## config.mk

```make
export PLATFORM = asap7
export DESIGN_NAME = memory_access_unit
export DESIGN_NICKNAME = d
export VERILOG_FILES = /design/src/rtl/mycpu_pkg.sv /design/src/rtl/memory_access_unit_load_align.sv /design/src/rtl/memory_access_unit.sv
export SDC_FILE = /design/constraint.sdc
export NUM_CORES = 1
export LEC_CHECK = 0
export ABC_AREA = 1
export BUFFER_PORTS_ARGS = -buffer_cell BUFx3_ASAP7_75t_R
export CELL_PAD_IN_SITES_DETAIL_PLACEMENT = 1
export CELL_PAD_IN_SITES_GLOBAL_PLACEMENT = 2
export CORE_UTILIZATION = 34
export CORNER = TC
export DETAILED_ROUTE_END_ITERATION = 12
export GPL_TIMING_DRIVEN = 0
export PLACE_DENSITY = 0.95
export SLEW_MARGIN = 30
export SYNTH_ARGS = -nofsm -noshare
export SYNTH_HDL_FRONTEND = slang
export SYNTH_HIERARCHICAL = 1
export SYNTH_MINIMUM_KEEP_SIZE = 0
export SYNTH_SLANG_ARGS = --single-unit
```

## constraint.sdc

```tcl
# times in ps, capacitances in fF
create_clock -name clk -period 1150 [get_ports clk]
set_input_delay 0 -clock clk [delete_from_list [all_inputs] [get_ports clk]]
set_output_delay 0 -clock clk [all_outputs]
set_load 2 [all_outputs]
```

## src/rtl/mycpu_pkg.sv

```systemverilog
// -----------------------------------------------------------------------------
// mycpu_pkg
// Shared type definitions for the mycpu pipeline: memory argument bundle from
// decode, data-bus request/response structs, and the memory-access-unit FSM
// state encoding. Also provides the alignment predicate used when the
// MEM_ALIGN_CHECK_EN build option is enabled.
// -----------------------------------------------------------------------------
package mycpu_pkg;

    // Access width of a load/store.
    typedef enum logic [1:0] {
        MSIZE1 = 2'd0,
        MSIZE2 = 2'd1,
        MSIZE4 = 2'd2
    } msize_t;

    // Extension applied to sub-word load data.
    typedef enum logic {
        UNSIGNED = 1'b0,
        SIGNED   = 1'b1
    } sig_t;

    // Memory arguments produced by the decode-side generator.
    typedef struct packed {
        logic   valid;   // instruction accesses memory
        logic   write;   // store when 1, load when 0
        sig_t   sig;
        msize_t msize;
    } memory_args_t;

    // Data-bus request.
    typedef struct packed {
        logic        valid;
        logic [31:0] addr;
        msize_t      size;
        logic [3:0]  strobe;
        logic [31:0] data;
    } dbus_req_t;

    // Data-bus response.
    typedef struct packed {
        logic        addr_ok;
        logic        data_ok;
        logic [31:0] data;
    } dbus_resp_t;

    // Memory access unit FSM states.
    typedef enum logic [1:0] {
        MAU_IDLE = 2'd0,
        MAU_ADDR = 2'd1,
        MAU_DATA = 2'd2,
        MAU_DONE = 2'd3
    } mau_state_t;

    // True when an access of the given size is not naturally aligned.
    function automatic logic is_misaligned(input msize_t msize, input logic [1:0] addr_lo);
        case (msize)
            MSIZE2:  return addr_lo[0];
            MSIZE4:  return addr_lo != 2'b00;
            default: return 1'b0;
        endcase
    endfunction

endpackage

```

## src/rtl/memory_access_unit_load_align.sv

```systemverilog
// -----------------------------------------------------------------------------
// load_align
// Combinational load-data extraction: picks the addressed byte or halfword
// out of the bus word and sign- or zero-extends it to 32 bits. Words pass
// through unchanged.
//
// Ports:
//   data    in  32  raw bus read data
//   addr    in  2   low address bits selecting the lane
//   msize   in      access width
//   sig     in      SIGNED -> sign-extend, UNSIGNED -> zero-extend
//   result  out 32  aligned, extended load value
// -----------------------------------------------------------------------------
module load_align
    import mycpu_pkg::*;
(
    input  logic [31:0] data,
    input  logic [1:0]  addr,
    input  msize_t      msize,
    input  sig_t        sig,
    output logic [31:0] result
);

    logic [7:0]  byte_sel;
    logic [15:0] half_sel;

    always_comb begin
        // NOTE: every combinational output gets a default first so no path
        // leaves it unassigned, which would otherwise infer a latch.
        byte_sel = data[7:0];
        case (addr)
            2'd1:    byte_sel = data[15:8];
            2'd2:    byte_sel = data[23:16];
            2'd3:    byte_sel = data[31:24];
            default: byte_sel = data[7:0];
        endcase

        half_sel = addr[1] ? data[31:16] : data[15:0];

        result = data;
        case (msize)
            MSIZE1:  result = {{24{(sig == SIGNED) & byte_sel[7]}}, byte_sel};
            MSIZE2:  result = {{16{(sig == SIGNED) & half_sel[15]}}, half_sel};
            default: result = data;
        endcase
    end

endmodule

```

## src/rtl/memory_access_unit.sv

```systemverilog
// -----------------------------------------------------------------------------
// memory_access_unit
// Memory stage of the mycpu pipeline. Accepts one instruction at a time,
// issues at most one data-bus transaction, aligns/extends load data and holds
// a single result word for writeback until it is consumed.
//
// Build option:
//   MEM_ALIGN_CHECK_EN  when defined, misaligned halfword/word accesses raise
//                       an address-error exception without touching the bus.
//                       When undefined, out_exc/out_badvaddr are tied to 0.
//
// Ports:
//   clk           in       clock, rising edge
//   reset         in       synchronous active-high reset
//   in_valid      in       upstream instruction presented
//   in_ready      out      unit accepts this cycle (IDLE only)
//   in_args       in       memory_args_t from decode
//   in_addr       in  32   effective address
//   in_wdata      in  32   store source value
//   dreq          out      data-bus request (dbus_req_t)
//   dresp         in       data-bus response (dbus_resp_t)
//   out_valid     out      result held for writeback
//   out_ready     in       writeback consumes the result
//   out_data      out 32   load value / in_addr for non-memory ops / 0 for stores
//   out_exc       out      address-error exception
//   out_badvaddr  out 32   faulting address
// -----------------------------------------------------------------------------
module memory_access_unit
    import mycpu_pkg::*;
(
    input  logic         clk,
    input  logic         reset,
    input  logic         in_valid,
    output logic         in_ready,
    input  memory_args_t in_args,
    input  logic [31:0]  in_addr,
    input  logic [31:0]  in_wdata,
    output dbus_req_t    dreq,
    input  dbus_resp_t   dresp,
    output logic         out_valid,
    input  logic         out_ready,
    output logic [31:0]  out_data,
    output logic         out_exc,
    output logic [31:0]  out_badvaddr
);

    mau_state_t  state, state_next;

    logic        accept;
    logic        in_misaligned;
    logic        bus_done;

    // Captured instruction.
    logic        write_q;
    sig_t        sig_q;
    msize_t      msize_q;
    logic [31:0] addr_q;
    logic [31:0] wdata_q;

    logic [3:0]  strobe;
    logic [31:0] wdata_lanes;
    logic [31:0] load_result;

    // in_ready is forced low while reset is held so nothing slips in on the
    // reset edge.
    assign in_ready = (state == MAU_IDLE) && !reset;
    assign accept   = in_valid && in_ready;

`ifdef MEM_ALIGN_CHECK_EN
    assign in_misaligned = is_misaligned(in_args.msize, in_addr[1:0]);
`else
    assign in_misaligned = 1'b0;
`endif

    // Bus transaction completes either with both handshakes in the ADDR cycle
    // or with data_ok later while waiting in DATA.
    assign bus_done = ((state == MAU_ADDR) && dresp.addr_ok && dresp.data_ok) ||
                      ((state == MAU_DATA) && dresp.data_ok);

    // ------------------------------------------------------------------
    // FSM
    // ------------------------------------------------------------------
    always_ff @(posedge clk) begin
        // NOTE: sequential state uses non-blocking assignments so every
        // register samples pre-edge values, independent of block ordering.
        if (reset) begin
            state <= MAU_IDLE;
        end else begin
            state <= state_next;
        end
    end

    always_comb begin
        state_next = state;
        case (state)
            MAU_IDLE: begin
                if (accept) begin
                    if (!in_args.valid || in_misaligned) begin
                        state_next = MAU_DONE;
                    end else begin
                        state_next = MAU_ADDR;
                    end
                end
            end
            MAU_ADDR: begin
                if (dresp.addr_ok) begin
                    state_next = dresp.data_ok ? MAU_DONE : MAU_DATA;
                end
            end
            MAU_DATA: begin
                if (dresp.data_ok) begin
                    state_next = MAU_DONE;
                end
            end
            MAU_DONE: begin
                if (out_ready) begin
                    state_next = MAU_IDLE;
                end
            end
            default: state_next = MAU_IDLE;
        endcase
    end

    // ------------------------------------------------------------------
    // Instruction capture
    // ------------------------------------------------------------------
    // NOTE: the payload registers carry no reset; they are only observed
    // on the bus while state is ADDR, which is reachable only after a
    // capture has loaded them.
    always_ff @(posedge clk) begin
        if (accept) begin
            write_q <= in_args.write;
            sig_q   <= in_args.sig;
            msize_q <= in_args.msize;
            addr_q  <= in_addr;
            wdata_q <= in_wdata;
        end
    end

    // ------------------------------------------------------------------
    // Bus request: everything derives from captured registers and state,
    // so the request is stable for as long as the FSM sits in ADDR.
    // ------------------------------------------------------------------
    always_comb begin
        strobe      = 4'b1111;
        wdata_lanes = wdata_q;
        case (msize_q)
            MSIZE1: begin
                strobe      = 4'b0001 << addr_q[1:0];
                wdata_lanes = {4{wdata_q[7:0]}};
            end
            MSIZE2: begin
                strobe      = 4'b0011 << {addr_q[1], 1'b0};
                wdata_lanes = {2{wdata_q[15:0]}};
            end
            default: begin
                strobe      = 4'b1111;
                wdata_lanes = wdata_q;
            end
        endcase
        if (!write_q) begin
            strobe = 4'b0000;
        end
    end

    always_comb begin
        dreq        = '0;
        dreq.valid  = (state == MAU_ADDR);
        dreq.addr   = addr_q;
        dreq.size   = msize_q;
        dreq.strobe = strobe;
        dreq.data   = wdata_lanes;
    end

    // ------------------------------------------------------------------
    // Load alignment and result register
    // ------------------------------------------------------------------
    load_align u_load_align (
        .data   (dresp.data),
        .addr   (addr_q[1:0]),
        .msize  (msize_q),
        .sig    (sig_q),
        .result (load_result)
    );

    always_ff @(posedge clk) begin
        if (reset) begin
            out_data <= '0;
        end else if (accept) begin
            if (!in_args.valid) begin
                out_data <= in_addr;
            end else if (in_misaligned) begin
                out_data <= '0;
            end
        end else if (bus_done) begin
            out_data <= write_q ? 32'd0 : load_result;
        end
    end

    assign out_valid = (state == MAU_DONE);

`ifdef MEM_ALIGN_CHECK_EN
    logic        exc_q;
    logic [31:0] badvaddr_q;

    always_ff @(posedge clk) begin
        if (reset) begin
            exc_q      <= 1'b0;
            badvaddr_q <= '0;
        end else if (accept) begin
            exc_q      <= in_args.valid && in_misaligned;
            badvaddr_q <= (in_args.valid && in_misaligned) ? in_addr : 32'd0;
        end
    end

    assign out_exc      = exc_q;
    assign out_badvaddr = badvaddr_q;
`else
    assign out_exc      = 1'b0;
    assign out_badvaddr = 32'd0;
`endif

endmodule

```

==> impl_metrics.toml, run 1 <==
[outcome]
status = "finished, final reports clean"

[critical_path]
crit_fanout = 11
start_kind = "register"
rr_startpoint = "msize_q[1]"
cp.required_ps = 1205
critPathArrivalTime_ps = 495
worstSetupPathType = "register to register"
cp-startpoint = "msize_q[1]"
cp-end-kind = "register"

[global_route]
grt_usage_pct = 10.4
grt_pass1_wl_mm = 4.58
grt-ovfl-total = 0
grt_max_degree = 20
grt_pass1_vias = 8804

[drt]
drc = 0
drtIter0Drc = 88
wl_per_cell_microns = 2.15
wl_m2_mm = 1.12
ant_nets = 0
wl_m3_mm = 1.50
viasPerCell = 6.09
via_count = 8691
first_pass_iters = 4
wl_m4_microns = 299
postRouteWirelength_mm = 3.06

[synthesis]
synth.area.top_cells = "DFFHQNx1, OAI21x1, NOR2x1, NAND2x1, NAND3x1"
synth-main-ff-cell = "DFFHQNx1"
synth_area_sq_um = 95.9
synthArstFlopShare_pct = 0
yosysTopAreaCell = "DFFHQNx1"
yosys.area.top_type_share_pct = 31.0
synth_most_common_cell = "INVx1"
synthCells = 794
ys_types = 29
ys_ff_latch = 102
yosysSeqAreaShare_pct = 31.0
yosys_warnings = 33
synthTopCellsByCount = "INVx1, DFFHQNx1, OAI21x1, NOR2x1, NAND2x1"
syn_avg_cell_area_sq_um = 0.121

[sta]
final_hold_viol_count = 0
period_minus_slack_ps = 440
rsz0062_at_grt = "false"
tns_ps = 0
fin_skew_ps = 6.06
finalSetupViolCount = 0
fin_crit_sh_pct = 38.3
fmax_mhz = 2270
whs_ps = 3.98
slew_viol_final = 0
maxSlewHeadroom_pct = 69.6
worstMarginPinSlew_ps = 97.3

[die]
fp.dieH_microns = 18.8
start_util_pct = 34.8
die_area_sq_um = 353
rows = 61
io_pins = 245
design.core.area_sq_um = 276
die_width_microns = 18.8

[clocking]
cts.sinks = 102
clk_path_buf_depth = 2
h-tree-depth = 3
tritoncts = "done"
cts_made_buffers = 9
cts_setup_buffers = 0
clkLatencyLatePin_ps = 70
clkTransAtPathRegs_ps = 35
cts-root-buf = "BUFx4"

[final_layout]
fillers = 2081
fin_nets = 1407
drive_above_1_share_pct = 47.9
antenna_cells = 0
finalNonFillerCells = 1427
multiInputGateArea_sq_um = 52.8
seq_area_sq_um = 29.7
design_area_sq_um = 141
syn_to_final_growth_pct = 46.6

[pwr]
swShare_pct = 42.6
peakVddDrop_uv = 1350
power_switching_mw = 0.335
seqPwrFrac_pct = 27.3
total_power_mw = 0.787
leakage_nw = 129
pwr-share-clk_pct = 10.9
combPwrFrac_pct = 61.8
p_per_area_nw_per_um2 = 5590
internal_power_mw = 0.452

[placed_design]
io_buffers = 210
dp.final_hpwl_mm = 2.10
gp_congestion = 0.566
place_area_sq_um = 119
dp_cells = 1158

[worst_hold_path]
worstHoldStart = "dresp[33]"
hold_class = "input pin to register"

[flow_run]
max_cap_violations = 0
## state kept, by name, summed over array words and instances, names as in the netlist
signal and count:
write_q 1, state 2, out_data 32, msize_q 2, sig_q 1, wdata_q 32
addr_q 32
## final timing paths
kind	end	slack, ps	depth (start not counted)
worst max-delay path	out_data[20]	710	16
worst min-delay path	state[1]	4	7
worst max register to register	out_data[20]	710	16
worst min register to register	addr_q[16]	50	1
## kinds of logic (layout without fill, tap and decap cells)
family	count (synthesis)	in the layout	synth area share, %
AND/OR/NAND/NOR	286	286	32.2
buffers and inverters	205	684	13.9
AO/OA/AOI/OAI	199	199	22.7
flip-flops	102	102	31.0
other	1	33	0.0456
XOR/XNOR	1	1	0.167
## per-stage QoR
| step | worst slack, ps | util [%] |
|---|---|---|
| 2_1_floorplan | 752 | - |
| 5_1_grt | 692 | 51.0 |
| 6_report | 710 | 51.0 |
| 4_1_cts | 713 | 50.6 |
| 3_5_place_dp | 718 | 43.3 |
| 3_3_place_gp | 723 | 43.3 |
## metal layers
metal  GRT usage, %  share of wire [%]
M7                0                  0
M6                0                  0
M5             3.26                4.7
M4             4.39                9.8
M3             21.7                 49
M2             21.7                 37
## power by group through the flow
stage	Sequential, mW	Combinational (mW)	Clock [mW]
finish	0.215	0.486	0.0857
CTS	0.214	0.484	0.0872
detailed placement	0.219	0.462	0
global route	0.217	0.509	0.0894
global placement	0.219	0.459	0
floorplan	0.216	0.336	0
## critical path, stage by stage, from the launching register on
cell and delay [ps]:
DFFHQNx1 56, BUFx2 38, INVx1 32, BUFx2 43
BUFx6f 29, INVx2 8, AND2x4 19, BUFx12f 20
INVx4 10, OR3x1 32, BUFx6f 25, BUFx12f 27
NAND3x2 20, NAND2x1 12, OAI21x1 15, NOR2x1 16
NOR2x1 14
## what timing repair did
item | 4_1_cts | 5_1_grt
hold buffers | 237 | 16
hold endpoints to repair | 102 | 15
resized for setup | 0 | 0
## placed cells by master, fill, tap and decap left out, drive strengths merged
master and count:
AO221 8, OR2 2, AND3 28, CKINVDC 1
OAI21 99, DFFHQN 102, NOR2 98, AOI22 14
INV 113, BUF 570, NAND3 53, AOI21 1
OR3 2, AO21 68, OA21 9, TIELO 33
NAND2 88, AND2 15, XOR2 1
## layout make-up
class                   instances  share of cell area, %
clock buffers                  12                   1.59
well taps                     122                   2.53
tie cells                      33                   1.03
repair buffers                463                   26.2
multi-input cells             486                   37.6
clock inverters                 4                  0.529
flip-flops and latches        102                   21.1
inverters                     110                   3.51
plain buffers                  95                   5.95
Note: power is estimated with default switching activity, not from simulation.
==> run 2: changes to the inputs <==
--- a/config.mk
+++ b/config.mk
@@ -9,11 +9,11 @@
 export BUFFER_PORTS_ARGS = -buffer_cell BUFx3_ASAP7_75t_R
 export CELL_PAD_IN_SITES_DETAIL_PLACEMENT = 1
 export CELL_PAD_IN_SITES_GLOBAL_PLACEMENT = 2
-export CORE_UTILIZATION = 34
+export CORE_UTILIZATION = 29
 export CORNER = TC
 export DETAILED_ROUTE_END_ITERATION = 12
 export GPL_TIMING_DRIVEN = 0
-export PLACE_DENSITY = 0.95
+export PLACE_DENSITY = 0.89
 export SLEW_MARGIN = 30
 export SYNTH_ARGS = -nofsm -noshare
 export SYNTH_HDL_FRONTEND = slang
==> constraint.sdc (replaced) <==
# times in ps, capacitances in fF
create_clock -name clk -period 380 [get_ports clk]
set_input_delay 0 -clock clk [delete_from_list [all_inputs] [get_ports clk]]
set_output_delay 0 -clock clk [all_outputs]
set_load 2 [all_outputs]
==> run 2 against run 1 <==
Against the previous run:
- combinational power grew to 3.0 times the previous value
- first-iteration DRC count rose by 22%
- largest power group unchanged
- clock power increased to 2.5 times the previous value
- sequential share of layout area is essentially flat
- routed wire length up 1.4%
- fmax is 22% higher
==> impl_metrics.toml, run 2 (same netlist as run 1, synthesis figures left out) <==
[die]
die_area_sq_um = 407
die_width_microns = 20.2
fp.dieH_microns = 20.2
start_util_pct = 29.2
rows = 67
io_pins = 245
design.core.area_sq_um = 328

[clocking]
cts.sinks = 102
tritoncts = "done"
cts-root-buf = "BUFx4"
clkLatencyLatePin_ps = 71
clkTransAtPathRegs_ps = 35
h-tree-depth = 3
cts_made_buffers = 9
clk_path_buf_depth = 2

[sta]
fin_crit_sh_pct = 94.8
period_minus_slack_ps = 360
slew_viol_final = 0
fmax_mhz = 2770
whs_ps = 3.74
finalSetupViolCount = 0
rsz0062_at_grt = "false"
worstMarginPinSlew_ps = 96.0
maxSlewHeadroom_pct = 70.0
final_hold_viol_count = 0
fin_skew_ps = 6.19

[critical_path]
critPathArrivalTime_ps = 417
cp-end-kind = "register"
cp.required_ps = 437
crit_fanout = 10
start_kind = "register"
worstSetupPathType = "register to register"

[pwr]
p_per_area_nw_per_um2 = 16700
peakVddDrop_uv = 3500
swShare_pct = 43.2
pwr-share-clk_pct = 9.2
power_switching_mw = 1.01
seqPwrFrac_pct = 27.7
combPwrFrac_pct = 63.2
leakage_nw = 129
internal_power_mw = 1.33

[final_layout]
most-common-layout-cells = "BUFx2, BUFx3, INVx1, DFFHQNx1, OAI21x1"
finalNonFillerCells = 1441
fin_nets = 1409
design_area_sq_um = 140
layout_commonest_cell = "BUFx2"
largestRegisters = "addr_q x32, out_data x32, wdata_q x32"
syn_to_final_growth_pct = 46.5
drive_above_1_share_pct = 48.0
antenna_cells = 0

[flow_run]
max_cap_violations = 0

[drt]
drc = 0
drtIter0Drc = 107
viasPerCell = 5.98
first_pass_iters = 4
wl_per_cell_microns = 2.16
via_count = 8620
ant_nets = 0
postRouteWirelength_mm = 3.11

[placed_design]
gp_congestion = 0.563
dp_cells = 1170
dp.final_hpwl_mm = 2.20
place_area_sq_um = 120
io_buffers = 210

[outcome]
status = "finished, final reports clean"

[global_route]
grt.busiest_layer = "M2"
grt_use_m3_pct = 19.2
grt-ovfl-total = 0
grt_pass1_vias = 8771
grt_pass1_wl_mm = 4.66
grt_usage_pct = 9.15
gr-usage-m2_pct = 19.4
grt_max_degree = 19
m4_usage_pct = 3.12

[worst_hold_path]
hold_class = "input pin to register"
## run 2: layer usage
metal  wire (microns)  part of all wire (%)
M6                  0                     0
M7                  0                     0
M4                259                   8.3
M5                128                   4.1
M3               1540                    49
M2               1180                    38
## run 2: area by class of cell
type	count	area [sq um]
Buffer	94	8.37
Clock buffer	11	1.56
Clock inverter	5	0.554
Fill cell	2271	188
Inverter	110	5.00
Multi-Input combinational cell	486	52.8
Sequential cell	102	29.7
Tap cell	134	3.91
Tie cell	33	1.44
Timing Repair Buffer	466	37.1
## run 2: path summary, 6_finish.rpt
| check | from | to | slack [ps] | cells after the start |
|---|---|---|---|---|
| worst min register to register | addr_q[5] | addr_q[5] | 50 | 1 |
| worst min-delay path | dresp[33] | state[1] | 4 | 7 |
| worst max-delay path | addr_q[1] | out_data[16] | 20 | 13 |
| worst max register to register | addr_q[1] | out_data[16] | 20 | 13 |
## run 2: critical path, stage by stage, from the launching register on
cell and delay, ps:
DFFHQNx1 70, INVx1 32, BUFx6f 29, INVx3 13, NAND2x1 15, NAND2x1 16
OR3x1 32, BUFx6f 24, BUFx12f 27, NAND3x2 20, NAND2x1 12, OAI21x1 14
NOR2x1 17, NOR2x1 13
## run 2: power groups by stage
| stage | clock network, mW | registers (mW) | logic [mW] |
|---|---|---|---|
| 2_1_floorplan | 0 | 0.654 | 1.02 |
| 4_1_cts | 0.216 | 0.648 | 1.47 |
| 5_1_grt | 0.227 | 0.657 | 1.56 |
| 6_report | 0.215 | 0.649 | 1.48 |
| 3_5_place_dp | 0 | 0.664 | 1.41 |
| 3_3_place_gp | 0 | 0.662 | 1.40 |
## run 2: through the flow
| stage | power (mW) | worst slack, ps | utilization (%) | TNS [ps] |
|---|---|---|---|---|
| floorplan | 1.67 | 8.37 | - | 0 |
| finish | 2.35 | 19.6 | 42.8 | 0 |
| global route | 2.44 | 6.59 | 42.8 | 0 |
| detailed placement | 2.07 | -19.6 | 36.5 | -256 |
| global placement | 2.06 | -16.7 | 36.5 | -204 |
| CTS | 2.34 | 1.55 | 42.4 | 0 |
## run 2: repair_timing
item / in CTS / in global routing
pin swaps: 0 / 1
setup endpoints to repair: 20 / 21
gates resized for setup: 2 / 3
setup buffers: 0 / 4
endpoints found under the hold margin: 102 / 14
hold buffers: 238 / 14
==> run 3: changes to the inputs <==
--- a/config.mk
+++ b/config.mk
@@ -9,6 +9,7 @@
 export BUFFER_PORTS_ARGS = -buffer_cell BUFx3_ASAP7_75t_R
 export CELL_PAD_IN_SITES_DETAIL_PLACEMENT = 1
 export CELL_PAD_IN_SITES_GLOBAL_PLACEMENT = 2
+export CORE_ASPECT_RATIO = 2
 export CORE_UTILIZATION = 29
 export CORNER = TC
 export DETAILED_ROUTE_END_ITERATION = 12
==> run 3 against run 2 <==
Against the previous run:
- clock power up 15%
- worst hold slack better by 0.35 ps
- routed wire length down 3.3%
- die area up 1.1%
- combinational power about the same
- via count down 8.4%
- final cell count down 3.2%
- highest routed layer unchanged
- sequential power about the same
- non-clock buffer count down 100
- global-route usage down 0.20 points
- largest power group unchanged
==> impl_metrics.toml, run 3 (same netlist as run 1, synthesis figures left out) <==
[drt]
viasPerCell = 5.66
wl_m2_mm = 1.04
first_pass_iters = 3
wl_m4_microns = 325
via_count = 7900
wl_m3_mm = 1.52
drtIter0Drc = 78
postRouteWirelength_mm = 3.00
ant_nets = 0
wl_per_cell_microns = 2.15
drc = 0

[critical_path]
worstSetupPathType = "register to register"
crit_buf_inv = 5
critPathArrivalTime_ps = 406
worst_r2r_endpoint = "out_data[20]"
cp-end-kind = "register"
cpMaxStageDelayCell = "DFFHQNx1"
reg2reg_depth = 13
crit_family = "buffers and inverters"
r2r_slack_ps = 20
start_kind = "register"
cp.required_ps = 425
rr_startpoint = "addr_q[1]"
cp.depth = 13
max_stage_delay_ps = 69
crit_fanout = 10
cpMostUsedCell = "NAND2x1"
cp-startpoint = "addr_q[1]"
crit_end = "out_data[20]"
crit_chain = "INVx1 > BUFx6f > INVx3 > NAND2x1 > NAND2x1 > OR3x1 > BUFx6f > BUFx12f > NAND3x2 > NAND2x1 > OAI21x1 > NOR2x1 > NOR2x1"

[sta]
worstMarginPinSlew_ps = 96.6
maxSlewHeadroom_pct = 69.8
fmax_mhz = 2780
finalSetupViolCount = 0
fin_crit_sh_pct = 94.8
slew_viol_final = 0
final_hold_viol_count = 0
rsz0062_at_grt = "false"
period_minus_slack_ps = 360
fin_skew_ps = 3.69

[clocking]
clkTransAtPathRegs_ps = 22
cts-root-buf = "BUFx8"
clkLatencyLatePin_ps = 58
cts.sinks = 102
clk_path_buf_depth = 2
tritoncts = "done"
h-tree-depth = 3
cts_made_buffers = 9

[final_layout]
multiInputGateArea_sq_um = 52.8
layout_commonest_cell = "BUFx2"
seq_area_sq_um = 29.7
drive_above_1_share_pct = 43.7
fillers = 2189
largestRegisters = "addr_q x32, out_data x32, wdata_q x32"
antenna_cells = 0
most-common-layout-cells = "BUFx2, BUFx3, INVx1, DFFHQNx1, OAI21x1"
fin_nets = 1309
post-route-util_pct = 41.7
syn_to_final_growth_pct = 41.3

[placed_design]
gp_congestion = 0.549
io_buffers = 210
dp.final_hpwl_mm = 2.43

[global_route]
grt-ovfl-total = 0
grt_usage_pct = 8.95
grt_pass1_vias = 8196
grt_pass1_wl_mm = 4.52
grt_max_degree = 19

[die]
start_util_pct = 29.5
fp.dieH_microns = 27.7
die_width_microns = 14.9
rows = 94
io_pins = 245
die_area_sq_um = 412
design.core.area_sq_um = 325

[worst_hold_path]
hold_class = "input pin to register"

[flow_run]
max_cap_violations = 0

[pwr]
p_per_area_nw_per_um2 = 17300
leakage_nw = 120
total_power_mw = 2.35
peakVddDrop_uv = 3600

[outcome]
status = "finished, final reports clean"
run 3: cell types whose count changed in the layout (fill, tap and decap cells not counted):
cell          previous run  this run
BUFx10                   1         0
BUFx2                  324       224
BUFx4                    9         0
BUFx4f                   3         4
BUFx8                    0         9
CKINVDCx5p33             0         1
INVx6                    2         1
run 3: area by class of cell:
cell class              instances  share of cell area [%]
tie cells                      33                    1.06
flip-flops and latches        102                    21.9
inverters                     110                    3.69
well taps                     188                    4.04
plain buffers                  94                    6.17
repair buffers                366                    22.0
clock buffers                  11                    1.57
clock inverters                 5                   0.559
multi-input cells             486                    39.0
run 3: worst min-delay path by stage:
stage,startpoint,to,slack (ps),depth (start not counted)
floorplan,reset,state[1],-5,1
global placement,reset,state[1],15,2
detailed placement,reset,state[1],16,2
CTS,dresp[13],out_data[13],0.8,7
global route,dresp[1],out_data[1],2,7
finish,dresp[0],out_data[0],4,7
run 3: worst min-delay path, delay by kind of cell:
kind / cells / cell delay (ps)
AO/OA/AOI/OAI: 2 / 20
buffers and inverters: 1 / 15
AND/OR/NAND/NOR: 4 / 42
run 3: timing repair:
action / CTS / global route
gates resized for setup: 2 / 3
hold buffers: 152 / 0
endpoints found under the setup margin: 20 / 20
pin swaps: 0 / 1
setup buffers: 0 / 4
hold endpoints to repair: 102 / 0
run 3: per-stage QoR:
step	area [sq um]	worst slack [ps]	TNS, ps	hold WS, ps	cells
final	136	19.8	0	4.09	1395
after global routing	136	5.72	0	2.03	1395
after CTS	135	0.0590	0	0.760	1391
after detailed placement	121	-26.7	-334	15.9	1224
after global placement	121	-24.6	-292	14.9	1224
after floorplan	97.4	8.37	0	-5.29	826
run 3: metal layers:
| layer | GRT usage [%] | up-vias | share of wire [%] |
|---|---|---|---|
| M1 | - | 3262 | - |
| M2 | 16.2 | 4125 | 35 |
| M3 | 19.6 | 405 | 51 |
| M4 | 5.01 | 108 | 11 |
| M5 | 2.62 | 0 | 3.8 |
| M6 | 0 | 0 | 0 |
| M7 | 0 | - | 0 |
run 3: where the power goes:
group | switching [mW] | total (mW) | internal, mW
Combinational | 0.794 | 1.45 | 0.657
Clock | 0.126 | 0.247 | 0.121
Sequential | 0.0829 | 0.651 | 0.568
